File: config.mk
export PLATFORM = asap7
export DESIGN_NAME = activation_cache
export DESIGN_NICKNAME = d
export VERILOG_FILES = /design/src/rtl/conv_pkg.sv /design/src/rtl/act_ring_ram.sv /design/src/rtl/activation_cache.sv
export SDC_FILE = /design/constraint.sdc
export NUM_CORES = 1
export LEC_CHECK = 0
export ABC_AREA = 0
export BUFFER_PORTS_ARGS = -buffer_cell BUFx4_ASAP7_75t_R
export CORE_MARGIN = 1
export CORE_UTILIZATION = 32
export CORNER = TC
export DETAILED_ROUTE_END_ITERATION = 10
export PLACE_DENSITY_LB_ADDON = 0.08
export SYNTH_ARGS = -nofsm -noshare
export SYNTH_HDL_FRONTEND = slang
export SYNTH_SLANG_ARGS = --single-unit
export TNS_END_PERCENT = 10
File: constraint.sdc
# times in ps, capacitances in fF
create_clock -name clk -period 3160 [get_ports clk]
set_input_delay 474 -clock clk [delete_from_list [all_inputs] [get_ports clk]]
set_output_delay 474 -clock clk [all_outputs]
set_load 5 [all_outputs]
File: src/rtl/conv_pkg.sv
// Shared types and sizing for the conv1d datapath: sample width, channel and tap counts.
package conv_pkg;

    localparam int W        = 16;
    localparam int NUM_CH   = 4;
    localparam int NUM_TAPS = 4;

    typedef logic signed [W-1:0] act_t;
    typedef act_t [NUM_CH-1:0]   act_vec_t;

endpackage

File: src/rtl/act_ring_ram.sv
// History ring for the activation cache: one synchronous write port, three
// asynchronous read ports, whole array cleared by asynchronous reset.
module act_ring_ram #(
    parameter int DEPTH = 4,
    parameter int DW    = 64,
    parameter int AW    = $clog2(DEPTH)
) (
    input  logic          clk,
    input  logic          rst,
    input  logic          we,
    input  logic [AW-1:0] waddr,
    input  logic [DW-1:0] wdata,
    input  logic [AW-1:0] raddr0,
    input  logic [AW-1:0] raddr1,
    input  logic [AW-1:0] raddr2,
    output logic [DW-1:0] rdata0,
    output logic [DW-1:0] rdata1,
    output logic [DW-1:0] rdata2
);

    logic [DW-1:0] mem_r [DEPTH];

    // Storage: reset to zero so taps before the first sample read as causal padding.
    always_ff @(posedge clk or posedge rst) begin
        if (rst) begin
            for (int i = 0; i < DEPTH; i++) begin
                mem_r[i] <= '0;
            end
        end else if (we) begin
            mem_r[waddr] <= wdata;
        end
    end

    assign rdata0 = mem_r[raddr0];
    assign rdata1 = mem_r[raddr1];
    assign rdata2 = mem_r[raddr2];

endmodule

File: src/rtl/activation_cache.sv
// Dilation activation cache: captures one 4-channel vector per rising edge of in_v and
// presents taps t-3D..t. Optional macro ACTIVATION_CACHE_PRIME_EN gates out_v until the ring is full.
module activation_cache
    import conv_pkg::*;
#(
    parameter int W        = 16,
    parameter int DILATION = 1
) (
    input  logic         clk,
    input  logic         rst,
    input  logic [W-1:0] in_d0,
    input  logic [W-1:0] in_d1,
    input  logic [W-1:0] in_d2,
    input  logic [W-1:0] in_d3,
    input  logic         in_v,
    output logic [W-1:0] a0_d0,
    output logic [W-1:0] a0_d1,
    output logic [W-1:0] a0_d2,
    output logic [W-1:0] a0_d3,
    output logic [W-1:0] a1_d0,
    output logic [W-1:0] a1_d1,
    output logic [W-1:0] a1_d2,
    output logic [W-1:0] a1_d3,
    output logic [W-1:0] a2_d0,
    output logic [W-1:0] a2_d1,
    output logic [W-1:0] a2_d2,
    output logic [W-1:0] a2_d3,
    output logic [W-1:0] a3_d0,
    output logic [W-1:0] a3_d1,
    output logic [W-1:0] a3_d2,
    output logic [W-1:0] a3_d3,
    output logic         out_v
);

    localparam int DEPTH = 3 * DILATION + 1;
    localparam int PW    = $clog2(DEPTH);
    localparam int XW    = PW + 1;
    localparam int VW    = NUM_CH * W;

    // Modular add for an offset in 1..DEPTH-1; one conditional subtract suffices.
    function automatic logic [PW-1:0] ring_add(input logic [PW-1:0] base, input int off);
        logic [XW-1:0] sum;
        sum = {1'b0, base} + XW'(off);
        if (sum >= XW'(DEPTH)) begin
            sum = sum - XW'(DEPTH);
        end else begin
            sum = sum;
        end
        return sum[PW-1:0];
    endfunction

    logic          in_v_q_r;
    logic [PW-1:0] wp_r;
    logic          out_v_r;
    logic [VW-1:0] taps_r [NUM_TAPS];

    logic          capture_s;
    logic          prime_ok_s;
    logic [VW-1:0] in_vec_s;
    logic [PW-1:0] idx_d_s;
    logic [PW-1:0] idx_2d_s;
    logic [PW-1:0] idx_next_s;
    logic [VW-1:0] rd_3d_s;
    logic [VW-1:0] rd_2d_s;
    logic [VW-1:0] rd_d_s;

    // Edge detect and tap read indices; wp+1 doubles as the t-3D slot and the next pointer.
    always_comb begin
        capture_s  = in_v & ~in_v_q_r;
        in_vec_s   = {in_d3, in_d2, in_d1, in_d0};
        idx_d_s    = ring_add(wp_r, DEPTH - DILATION);
        idx_2d_s   = ring_add(wp_r, DEPTH - 2 * DILATION);
        idx_next_s = ring_add(wp_r, 1);
    end

    act_ring_ram #(
        .DEPTH (DEPTH),
        .DW    (VW),
        .AW    (PW)
    ) u_ring (
        .clk    (clk),
        .rst    (rst),
        .we     (capture_s),
        .waddr  (wp_r),
        .wdata  (in_vec_s),
        .raddr0 (idx_next_s),
        .raddr1 (idx_2d_s),
        .raddr2 (idx_d_s),
        .rdata0 (rd_3d_s),
        .rdata1 (rd_2d_s),
        .rdata2 (rd_d_s)
    );

`ifdef ACTIVATION_CACHE_PRIME_EN
    localparam int CW = $clog2(DEPTH + 1);

    logic [CW-1:0] fill_cnt_r;

    // Saturating count of captures since reset.
    always_ff @(posedge clk or posedge rst) begin
        if (rst) begin
            fill_cnt_r <= '0;
        end else if (capture_s && (fill_cnt_r != CW'(DEPTH))) begin
            fill_cnt_r <= fill_cnt_r + CW'(1);
        end else begin
            fill_cnt_r <= fill_cnt_r;
        end
    end

    // The capture that brings the count to DEPTH is the first reported one.
    assign prime_ok_s = (fill_cnt_r >= CW'(DEPTH - 1));
`else
    assign prime_ok_s = 1'b1;
`endif

    // Pointer, tap registers and the update pulse.
    always_ff @(posedge clk or posedge rst) begin
        if (rst) begin
            in_v_q_r <= 1'b0;
            wp_r     <= '0;
            out_v_r  <= 1'b0;
            for (int i = 0; i < NUM_TAPS; i++) begin
                taps_r[i] <= '0;
            end
        end else begin
            in_v_q_r <= in_v;
            out_v_r  <= capture_s & prime_ok_s;
            if (capture_s) begin
                taps_r[0] <= rd_3d_s;
                taps_r[1] <= rd_2d_s;
                taps_r[2] <= rd_d_s;
                taps_r[3] <= in_vec_s;
                wp_r      <= idx_next_s;
            end
        end
    end

    assign out_v = out_v_r;

    assign a0_d0 = taps_r[0][0*W +: W];
    assign a0_d1 = taps_r[0][1*W +: W];
    assign a0_d2 = taps_r[0][2*W +: W];
    assign a0_d3 = taps_r[0][3*W +: W];
    assign a1_d0 = taps_r[1][0*W +: W];
    assign a1_d1 = taps_r[1][1*W +: W];
    assign a1_d2 = taps_r[1][2*W +: W];
    assign a1_d3 = taps_r[1][3*W +: W];
    assign a2_d0 = taps_r[2][0*W +: W];
    assign a2_d1 = taps_r[2][1*W +: W];
    assign a2_d2 = taps_r[2][2*W +: W];
    assign a2_d3 = taps_r[2][3*W +: W];
    assign a3_d0 = taps_r[3][0*W +: W];
    assign a3_d1 = taps_r[3][1*W +: W];
    assign a3_d2 = taps_r[3][2*W +: W];
    assign a3_d3 = taps_r[3][3*W +: W];

endmodule
File: asap7_excerpts/config.mk
# From asap7/config.mk (excerpt)
# The design's config.mk overrides what is set with ?=.
export DONT_USE_CELLS          = *x1p*_ASAP7* *xp*_ASAP7*
export DONT_USE_CELLS          += SDF* ICG*
export PLACE_DENSITY ?= 0.60
export MIN_ROUTING_LAYER       ?= M2
export MIN_CLK_ROUTING_LAYER   ?= M4
export MAX_ROUTING_LAYER       ?= M7
File: asap7_excerpts/tech.lef
# From asap7/lef/asap7_tech_1x_201209.lef (excerpt)
LAYER M1
  TYPE ROUTING ;
  DIRECTION VERTICAL ;
  PITCH 0.036 ;
  WIDTH 0.018 ;
END M1
LAYER M2
  TYPE ROUTING ;
  DIRECTION HORIZONTAL ;
  WIDTH 0.018 ;
  PITCH 0.045 0.036 ;
END M2
LAYER M3
  TYPE ROUTING ;
  DIRECTION VERTICAL ;
  PITCH 0.036 ;
  WIDTH 0.018 ;
END M3
LAYER M4
  TYPE ROUTING ;
  DIRECTION HORIZONTAL ;
  PITCH 0.048 ;
  WIDTH 0.024 ;
END M4
LAYER M5
  TYPE ROUTING ;
  DIRECTION VERTICAL ;
  PITCH 0.048 ;
  WIDTH 0.024 ;
END M5
LAYER M6
  TYPE ROUTING ;
  DIRECTION HORIZONTAL ;
  PITCH 0.064 ;
  WIDTH 0.032 ;
END M6
LAYER M7
  TYPE ROUTING ;
  DIRECTION VERTICAL ;
  PITCH 0.064 ;
  WIDTH 0.032 ;
  TYPE ROUTING ;
  DIRECTION VERTICAL ;
END M7
# From asap7/lef/asap7sc7p5t_28_R_1x_220121a.lef (excerpt)
SITE asap7sc7p5t
  CLASS CORE ;
  SIZE 0.054 BY 0.270 ;
END asap7sc7p5t
File: asap7_excerpts/setRC.tcl
# From asap7/setRC.tcl (excerpt)
# Resistance in kohm and capacitance in fF, per um of wire. Final timing uses extracted values instead.
set_layer_rc -layer M2 -resistance 4.62311E-02 -capacitance 1.84542E-01
set_layer_rc -layer M3 -resistance 3.63251E-02 -capacitance 1.53955E-01
set_layer_rc -layer M4 -resistance 2.03083E-02 -capacitance 1.89434E-01
set_layer_rc -layer M5 -resistance 1.93005E-02 -capacitance 1.71593E-01
set_layer_rc -layer M6 -resistance 1.18619E-02 -capacitance 1.76146E-01
set_layer_rc -layer M7 -resistance 1.25311E-02 -capacitance 1.47030E-01
set_wire_rc -signal -resistance 3.23151E-02 -capacitance 1.73323E-01
set_wire_rc -clock -resistance 5.13971E-02 -capacitance 1.44549E-01
File: asap7_excerpts/cells.lib
/* An excerpt, not the whole library; the values are those that the flow read. It holds, for a
   selection of cell families, the type with the most total area after synthesis (run 1). Some cells
   of the worst setup path after synthesis (run 1) are included. Some of that path's arcs have their
   delay table, with only the index points near the path's slews and loads. The other tables are
   samples, cut to their first index points. Units and nominal conditions, the same in each file,
   are given once. Everything else is left out. */
/* asap7/lib/NLDM/asap7sc7p5t_INVBUF_RVT_TT_nldm_220122.lib.gz */
library (asap7sc7p5t_INVBUF_RVT_TT_nldm_211120) {
  delay_model : table_lookup;
  capacitive_load_unit (1,ff);
  leakage_power_unit : "1pW";
  time_unit : "1ps";
  voltage_unit : "1V";
  nom_temperature : 25;
  nom_voltage : 0.7;
  operating_conditions (PVT_0P7V_25C) {
    process : 1;
    temperature : 25;
    voltage : 0.7;
  }
  lu_table_template (delay_template_7x7_x1) {
    variable_1 : input_net_transition;
    variable_2 : total_output_net_capacitance;
  }
  cell (BUFx2_ASAP7_75t_R) {
    area : 0.0729;
    pin (Y) {
      direction : output;
      function : "A";
      timing () {
        related_pin : "A";
        timing_sense : positive_unate;
        timing_type : combinational;
        cell_rise (delay_template_7x7_x1) {
          index_1 ("20, 40, 80");
          index_2 ("2.88, 5.76, 11.52, 23.04");
          values ( \
            "25.515, 31.5351, 43.0399, 65.9169", \
            "31.04, 37.1229, 48.6769, 71.4952", \
            "38.488, 44.615, 56.2311, 79.1033" \
          );
        }
      }
    }
    pin (A) {
      direction : input;
      capacitance : 0.534279;
      rise_capacitance : 0.534279;
      fall_capacitance : 0.53423;
    }
  }
  cell (BUFx3_ASAP7_75t_R) {
    area : 0.08748;
    pin (Y) {
      direction : output;
      function : "A";
      timing () {
        related_pin : "A";
        timing_sense : positive_unate;
        timing_type : combinational;
        cell_rise (delay_template_7x7_x1) {
          index_1 ("10, 20, 40");
          index_2 ("5.76, 11.52");
          values ( \
            "23.7218, 31.6066", \
            "26.961, 34.7612", \
            "32.3295, 40.228" \
          );
        }
      }
    }
    pin (A) {
      direction : input;
      capacitance : 0.62959;
      rise_capacitance : 0.62959;
      fall_capacitance : 0.629566;
    }
  }
  cell (INVx1_ASAP7_75t_R) {
    area : 0.04374;
    leakage_power () {
      value : 51.1588;
    }
    pin (Y) {
      direction : output;
      function : "!A";
    }
    pin (A) {
      direction : input;
      capacitance : 0.619928;
      rise_capacitance : 0.619928;
      fall_capacitance : 0.619647;
    }
  }
}
/* asap7/lib/NLDM/asap7sc7p5t_OA_RVT_TT_nldm_211120.lib.gz */
library (asap7sc7p5t_OA_RVT_TT_nldm_211120) {
  lu_table_template (delay_template_7x7_x1) {
    variable_1 : input_net_transition;
    variable_2 : total_output_net_capacitance;
  }
  power_lut_template (power_template_7x7_x1) {
    variable_1 : input_transition_time;
    variable_2 : total_output_net_capacitance;
  }
  cell (OA211x2_ASAP7_75t_R) {
    area : 0.11664;
    leakage_power () {
      value : 158.446;
    }
    pin (Y) {
      direction : output;
      function : "(A1 * B * C) + (A2 * B * C)";
      internal_power () {
        related_pin : "C";
        when : "(!A1 * A2 * B)";
        rise_power (power_template_7x7_x1) {
          index_1 ("5, 10, 20");
          index_2 ("1.44, 2.88, 5.76");
          values ( \
            "0.182451, 0.188444, 0.196101", \
            "0.18054, 0.186668, 0.194851", \
            "0.179179, 0.184837, 0.192528" \
          );
        }
      }
    }
    pin (A1) {
      direction : input;
      capacitance : 0.488092;
      rise_capacitance : 0.483123;
      fall_capacitance : 0.488092;
    }
    pin (A2) {
      direction : input;
      capacitance : 0.516908;
      rise_capacitance : 0.516651;
      fall_capacitance : 0.516908;
    }
    pin (B) {
      direction : input;
      capacitance : 0.393812;
      rise_capacitance : 0.393812;
      fall_capacitance : 0.387549;
    }
    pin (C) {
      direction : input;
      capacitance : 0.404454;
      rise_capacitance : 0.404454;
      fall_capacitance : 0.395856;
    }
  }
  cell (OA31x2_ASAP7_75t_R) {
    area : 0.2187;
    pin (Y) {
      direction : output;
      function : "(A1 * B1) + (A2 * B1) + (A3 * B1)";
      timing () {
        related_pin : "A1";
        timing_sense : positive_unate;
        timing_type : combinational;
        cell_rise (delay_template_7x7_x1) {
          index_1 ("40, 80");
          index_2 ("1.44, 2.88, 5.76");
          values ( \
            "38.744, 42.7384, 49.4317", \
            "48.8589, 52.9174, 59.7729" \
          );
        }
      }
    }
    pin (A1) {
      direction : input;
      capacitance : 0.881756;
      rise_capacitance : 0.865563;
      fall_capacitance : 0.881756;
    }
    pin (A2) {
      direction : input;
      capacitance : 0.886317;
      rise_capacitance : 0.871746;
      fall_capacitance : 0.886317;
    }
    pin (A3) {
      direction : input;
      capacitance : 1.06364;
      rise_capacitance : 1.06364;
      fall_capacitance : 1.06217;
    }
    pin (B1) {
      direction : input;
      capacitance : 0.5018;
      rise_capacitance : 0.5018;
      fall_capacitance : 0.494049;
    }
  }
}
/* asap7/lib/NLDM/asap7sc7p5t_SEQ_RVT_TT_nldm_220123.lib */
library (asap7sc7p5t_SEQ_RVT_TT_nldm_220123) {
  power_lut_template (passive_power_template_7x1) {
    variable_1 : input_transition_time;
  }
  cell (DFFASRHQNx1_ASAP7_75t_R) {
    area : 0.37908;
    leakage_power () {
      value : 288.555;
    }
    pin (QN) {
      direction : output;
      function : "IQN";
    }
    pin (CLK) {
      direction : input;
      capacitance : 0.462899;
      rise_capacitance : 0.462899;
      fall_capacitance : 0.461096;
      internal_power () {
        when : "(!D * !RESETN * !SETN * !QN)";
        rise_power (passive_power_template_7x1) {
          index_1 ("5, 10, 20");
          values ( \
            "0.267014, 0.264108, 0.259228" \
          );
        }
      }
    }
    pin (D) {
      direction : input;
      capacitance : 0.561679;
      rise_capacitance : 0.561679;
      fall_capacitance : 0.558755;
    }
    pin (RESETN) {
      direction : input;
      capacitance : 0.73979;
      rise_capacitance : 0.73979;
      fall_capacitance : 0.737324;
    }
    pin (SETN) {
      direction : input;
      capacitance : 1.07945;
      rise_capacitance : 1.07724;
      fall_capacitance : 1.07945;
    }
    ff (IQN,IQNN) {
      clear : "!SETN";
      clocked_on : "CLK";
      next_state : "!D";
      preset : "!RESETN";
    }
  }
}
/* asap7/lib/NLDM/asap7sc7p5t_SIMPLE_RVT_TT_nldm_211120.lib.gz */
library (asap7sc7p5t_SIMPLE_RVT_TT_nldm_211120) {
  lu_table_template (delay_template_7x7_x1) {
    variable_1 : input_net_transition;
    variable_2 : total_output_net_capacitance;
  }
  cell (NAND2x1_ASAP7_75t_R) {
    area : 0.08748;
    leakage_power () {
      value : 91.2355;
    }
    pin (Y) {
      direction : output;
      function : "(!A) + (!B)";
      timing () {
        related_pin : "B";
        timing_sense : negative_unate;
        timing_type : combinational;
        cell_rise (delay_template_7x7_x1) {
          index_1 ("5, 10");
          index_2 ("0.72, 1.44, 2.88, 5.76");
          values ( \
            "8.419, 11.4826, 17.3441, 28.825", \
            "10.162, 13.1686, 19.0423, 30.5922" \
          );
        }
      }
    }
    pin (A) {
      direction : input;
      capacitance : 0.990183;
      rise_capacitance : 0.990183;
      fall_capacitance : 0.953971;
    }
    pin (B) {
      direction : input;
      capacitance : 0.990331;
      rise_capacitance : 0.988843;
      fall_capacitance : 0.990331;
    }
  }
}
# Cells and area after synthesis (run 1), for the excerpt's cell types
# synth_cell_usage
cell	n	area_um2
DFFASRHQNx1	516	195.605
OA211x2	384	44.790
OA31x2	192	41.990
NAND2x1	449	39.279
INVx1	517	22.614
BUFx2	218	15.892
BUFx3	30	2.624
types not in the excerpt (14)	660	63.992
total	2966	426.786

# Cell delays on the worst setup path before layout (run 1)
# Ideal clock, no wire load.
# synth_path_start
path_type	input -> register
input_arrival_ps	474.0
# synth_arcs
cell	arc	edge_in_out	input_slew_ps	output_load_fF	arc_delay_ps	t_out_ps
NAND2x1	B -> Y	fall -> rise	0.0	1.78	11.2	485.2
BUFx3	A -> Y	rise -> rise	28.3	6.06	29.6	514.8
BUFx2	A -> Y	rise -> rise	22.2	5.49	31.6	546.4
BUFx2	A -> Y	rise -> rise	27.9	8.66	39.5	585.9
OA31x2	A1 -> Y	rise -> rise	41.6	0.56	36.7	622.6
# synth_capture
arrival_ps	622.6
required_time_ps	3140.8
setup_slack_ps	2518.2

==> results of run 1 <==
## per-layer routing
metal | up-vias | routed length, um | track usage, %
M5 | 0 | 251 | 1.48
M6 | 0 | 0 | 0
M4 | 238 | 681 | 1.99
M7 | - | 0 | 0
M1 | 10700 | - | -
M2 | 17900 | 5000 | 22.5
M3 | 1081 | 5400 | 17.8
## per-stage QoR
step | setup slack, ps | area [sq um] | utilization (%) | cells | hold WS (ps)
after floorplan | 1244 | 449 | - | 3481 | 75.6
after global placement | 2032 | 477 | 36.2 | 3922 | 72.4
after CTS | 2135 | 491 | 37.3 | 3981 | 72.1
final | 2074 | 493 | 37.4 | 3985 | 71.7
after detailed placement | 2034 | 477 | 36.2 | 3922 | 71.7
after global routing | 2068 | 493 | 37.4 | 3985 | 73.1
## cell families (layout without fill, tap and decap cells)
family	count (synthesis)	count (layout)	synth area share (%)
other cells	1	516	0.0102
simple gates	777	777	16.2
buf+inv	772	940	9.86
flops	516	516	45.8
xor+xnor	3	3	0.120
compound gates	897	897	28.0
## worst max-delay path: stages
cell,delay (ps)
BUFx4,27
NAND2x2,67
BUFx10,74
BUFx6f,92
BUFx3,93
BUFx3,124
OA31x2,69
## flip-flops by register name, indices dropped and copies added (netlist names)
register,count
u_ring.mem_r,256
out_v,1
a1_d1,16
a0_d0,16
a2_d2,16
a2_d1,16
a3_d3,16
a2_d3,16
a2_d0,16
a3_d2,16
wp_r,2
in_v_q_r,1
a0_d1,16
a3_d0,16
a1_d3,16
a3_d1,16
a1_d2,16
a0_d3,16
a1_d0,16
a0_d2,16
## power breakdown
part           total (mW)  internal, mW  switching, mW
sequential          0.394         0.329         0.0657
clock               0.165        0.0907         0.0745
combinational       0.722         0.355          0.367
total                1.28         0.774          0.508
## layout make-up
class	count	share of cell area (%)
flip-flops and latches	516	39.7
multi-input cells	1677	38.3
repair buffers	364	7.90
inverters	517	4.61
tie cells	516	4.58
clock buffers	51	2.74
well taps	336	1.99
clock inverters	8	0.186
## final timing paths
path	startpoint	end	slack, ps	cells after the start
max in group asynchronous	rst	a2_d0[10]	2483	4
worst max register to register	in_v_q_r	a0_d1[7]	2392	6
worst min-delay path	a3_d3[8]	a3_d3[8]	72	2
worst max-delay path	in_v	a0_d1[7]	2074	7
min in group asynchronous	rst	u_ring.mem_r[236]	404	2
worst min register to register	a3_d3[8]	a3_d3[8]	72	2
## placed cells by master (no fill, tap or decap), types with 5 or more instances in the layout
cell / instances
DFFASRHQNx1: 516
TIEHIx1: 516
INVx1: 513
NAND2x1: 448
OA211x2: 384
BUFx4: 323
OA21x2: 321
OA31x2: 192
OR2x2: 130
OR3x1: 128
OR4x1: 64
BUFx16f: 32
BUFx3: 24
BUFx10: 12
BUFx6f: 9
BUFx8: 8
INVx3: 5
==> impl_metrics.json, run 1 <==
{
  "min_path_type": "reg -> reg",
  "die_y_um": 38.5,
  "initial_utilization_pct": 32.4,
  "routed_wl_mm": 11.3,
  "postSynthCellCount": 2966,
  "num_vias": 29900,
  "arrival_ps": 1155,
  "synth-seq-cells": 516,
  "multiInputGateArea_sq_um": 189,
  "ys_top_cells_by_count": "517 x INVx1, 516 x DFFASRHQNx1, 449 x NAND2x1",
  "yosysWarnings": 1,
  "dr.pass1.iters": 4,
  "post_cts.repair.setup_buffers": 0,
  "io_buffers": 323,
  "cp.required_ps": 3229,
  "synth_top_area_share_pct": 45.8,
  "synth_area_leaders": "DFFASRHQNx1 46%, OA211x2 10%, OA31x2 9.8%",
  "cap_violations": 0,
  "ios": 324,
  "avgSynthCellArea_sq_um": 0.144,
  "rsz0062_at_grt": "no",
  "area_growth_pct": 15.6,
  "viasPerCell": 7.50,
  "fmax_mhz": 921,
  "synth.most_common_cell": "INVx1",
  "drc": 0,
  "slew_headroom_pct": 0.223,
  "slew_violations": 0,
  "gr-total-overflow": 0,
  "worst-setup-path-type": "in -> reg",
  "wire_per_inst_um": 2.84,
  "power_density_nw_per_um2": 2600,
  "yosysUniqueCellTypes": 21,
  "register_area_sq_um": 196,
  "worst_pin_slew_ps": 319,
  "grt_pass1_wl_mm": 16.5,
  "cts-root-buf": "BUFx8",
  "async_flop_share_pct": 100,
  "netlist_area_sq_um": 427,
  "drtIter0Drc": 825,
  "grt_max_degree": 212,
  "cts_tree": "done",
  "insertion_delay_ps": 95,
  "period_share_pct": 34.4,
  "drive_above_1_share_pct": 39.9,
  "gp_congestion": 0.532,
  "synth_ff_type": "DFFASRHQNx1",
  "cts_resized": 0,
  "grt_pass1_vias": 26400,
  "die-area_sq_um": 1480,
  "seq_area_frac_synth_pct": 45.8,
  "clk_pin_slew_ps": 16,
  "fin_skew_ps": 9.17,
  "min_period_ps": 1086,
  "end_kind": "register",
  "nets": 3693,
  "place_hpwl_mm": 6.47,
  "ir_drop_v": 0.00106,
  "setup_tns_ps": 0,
  "core_sq_um": 1320,
  "clkSinkCount": 516,
  "hold_viol_final": 0,
  "cts_buffers": 34,
  "p_leak_nw": 324,
  "status": "complete, no violations",
  "worstPathMaxFanout": 152,
  "grt_use_total_pct": 8.94,
  "p_total_mw": 1.28,
  "num_antenna_cells": 0,
  "clockBufferDepth": 3,
  "synth_top_cell_by_area": "DFFASRHQNx1",
  "htreeDepth": 2,
  "hold_buffers": 0,
  "die_w_um": 38.5,
  "setup_viol": 0,
  "antenna_left": 0,
  "start_kind": "input port",
  "rows": 134,
  "n_fill_cell": 6661
}
No activity file was read; power rests on OpenSTA's default activity.
==> run 2, diff against run 1 <==
==> constraint.sdc (replaced) <==
# times in ps, capacitances in fF
create_clock -name clk -period 1119 [get_ports clk]
set_input_delay 167.85 -clock clk [delete_from_list [all_inputs] [get_ports clk]]
set_output_delay 167.85 -clock clk [all_outputs]
set_load 5 [all_outputs]
==> impl_metrics.json, run 2 (same netlist as run 1, synthesis figures left out) <==
{
  "slew_headroom_pct": 1.22,
  "clockBufferDepth": 3,
  "period_share_pct": 52.3,
  "die_y_um": 38.5,
  "gr-total-overflow": 0,
  "fin_skew_ps": 7.70,
  "area_growth_pct": 15.3,
  "viasPerCell": 7.51,
  "drc": 0,
  "insertion_delay_ps": 97,
  "register_area_sq_um": 196,
  "nets": 3694,
  "hold_viol_final": 0,
  "worstHoldEndpoint": "a3_d3[3]",
  "m4_usage_pct": 1.74,
  "cts-root-buf": "BUFx8",
  "io_buffers": 323,
  "rr_worst_depth": 5,
  "ff2ff_setup_slack_ps": 534,
  "worstHoldStart": "a3_d3[3]",
  "min_path_cells": 2,
  "grt_use_total_pct": 8.83,
  "r2r_start": "wp_r[1]",
  "cap_violations": 0,
  "ios": 324,
  "arrival_ps": 669,
  "cts_tree": "done",
  "cts_resized": 0,
  "cts_buffers": 35,
  "die_w_um": 38.5,
  "hold_buffers": 0,
  "p_leak_nw": 322,
  "num_vias": 30000,
  "fin_util_pct": 37.3,
  "place_hpwl_mm": 6.62,
  "clkSinkCount": 516,
  "core_sq_um": 1320,
  "worstPathMaxFanout": 108,
  "post_cts.repair.setup_buffers": 0,
  "ir_drop_v": 0.00296,
  "slew_violations": 0,
  "rows": 134,
  "worstPathCellList": "BUFx10 -> XOR2x1 -> BUFx3 -> OA211x2 -> OA31x2",
  "routed_wl_mm": 11.2,
  "grt_busiest_layer": "M2",
  "use_m3_pct": 17.5,
  "min_period_ps": 585,
  "setup_tns_ps": 0,
  "rsz0062_at_grt": "no",
  "end_kind": "register",
  "m2_usage_pct": 22.5,
  "timing.rr.end": "a2_d3[11]",
  "dr.pass1.iters": 4,
  "antenna_left": 0,
  "min_path_type": "reg -> reg",
  "layout_common_cells": "516 x DFFASRHQNx1, 516 x TIEHIx1, 513 x INVx1",
  "cp_slowest_cell": "DFFASRHQNx1",
  "drive_above_1_share_pct": 40.0,
  "multiInputGateArea_sq_um": 189,
  "setup_viol": 0,
  "initial_utilization_pct": 32.4,
  "gp_congestion": 0.530,
  "power_density_nw_per_um2": 7330,
  "largest_register_ff_count": 256,
  "cp_slowest_stage_delay_ps": 149,
  "num_antenna_cells": 0,
  "worst-setup-path-type": "reg -> reg",
  "critPathLaunch": "wp_r[1]",
  "start_kind": "register",
  "die-area_sq_um": 1480,
  "status": "complete, no violations",
  "fmax_mhz": 1710,
  "drtIter0Drc": 568,
  "wire_per_inst_um": 2.81,
  "cp.required_ps": 1203,
  "n_fill_cell": 6641,
  "grt_pass1_vias": 26300,
  "clk_pin_slew_ps": 15,
  "crit_family": "flip-flops",
  "worst_pin_slew_ps": 316,
  "largest-register": "u_ring.mem_r",
  "path_buf_inv": 2,
  "grt_pass1_wl_mm": 16.3,
  "grt_max_degree": 144,
  "htreeDepth": 2
}
## run 2: cell types whose count changed in the layout (fill, tap and decap cells not counted), sizes merged
cell     previous run  this run
CKINVDC             1         0
BUF               415       420
INV               524       523
## run 2: final cells by class
class                   instances  share of cell area (%)
clock buffers                  56                    2.81
clock inverters                 6                   0.121
inverters                     517                    4.63
multi-input cells            1677                    38.4
flip-flops and latches        516                    39.7
well taps                     336                    1.99
tie cells                     516                    4.59
repair buffers                364                    7.70
## run 2: stage by stage
| step | hold WS, ps | instances | setup slack [ps] | power, mW | area [sq um] |
|---|---|---|---|---|---|
| 4_1_cts | 72.0 | 3987 | 554 | 3.64 | 492 |
| 2_1_floorplan | 75.6 | 3481 | 238 | 2.80 | 449 |
| 5_1_grt | 73.0 | 3988 | 508 | 3.76 | 492 |
| 6_report | 71.6 | 3988 | 534 | 3.61 | 492 |
| 3_5_place_dp | 71.6 | 3925 | 500 | 3.16 | 477 |
| 3_3_place_gp | 71.9 | 3925 | 503 | 3.17 | 477 |
## run 2: worst max-delay path by stage
stage | to | slack [ps] | cells past startpoint
after floorplan | a0_d0[0] | 238 | 1
after global placement | a3_d1[1] | 503 | 6
after detailed placement | a3_d0[10] | 500 | 6
after CTS | a0_d0[3] | 554 | 5
after global routing | a0_d0[1] | 508 | 5
final | a2_d3[11] | 534 | 5
## run 2: report_power, final
part | total, mW | switching, mW | internal [mW] | leakage [nW]
sequential | 1.12 | 0.191 | 0.929 | 96.3
clock | 0.468 | 0.209 | 0.259 | 22.0
combinational | 2.02 | 1.03 | 0.992 | 204
## run 2: worst min-delay path, cell delays in order, from the launching register on
cell,delay [ps]
DFFASRHQNx1,52
INVx1,10
OA21x2,23
## run 2: per-layer routing
metal / part of all wire [%] / vias to the layer above / wire [um]
M1: - / 10700 / -
M4: 5.9 / 239 / 663
M2: 44 / 17800 / 4970
M5: 2.2 / 2 / 244
M7: 0 / - / 0
M3: 48 / 1187 / 5350
M6: 0 / 0 / 0
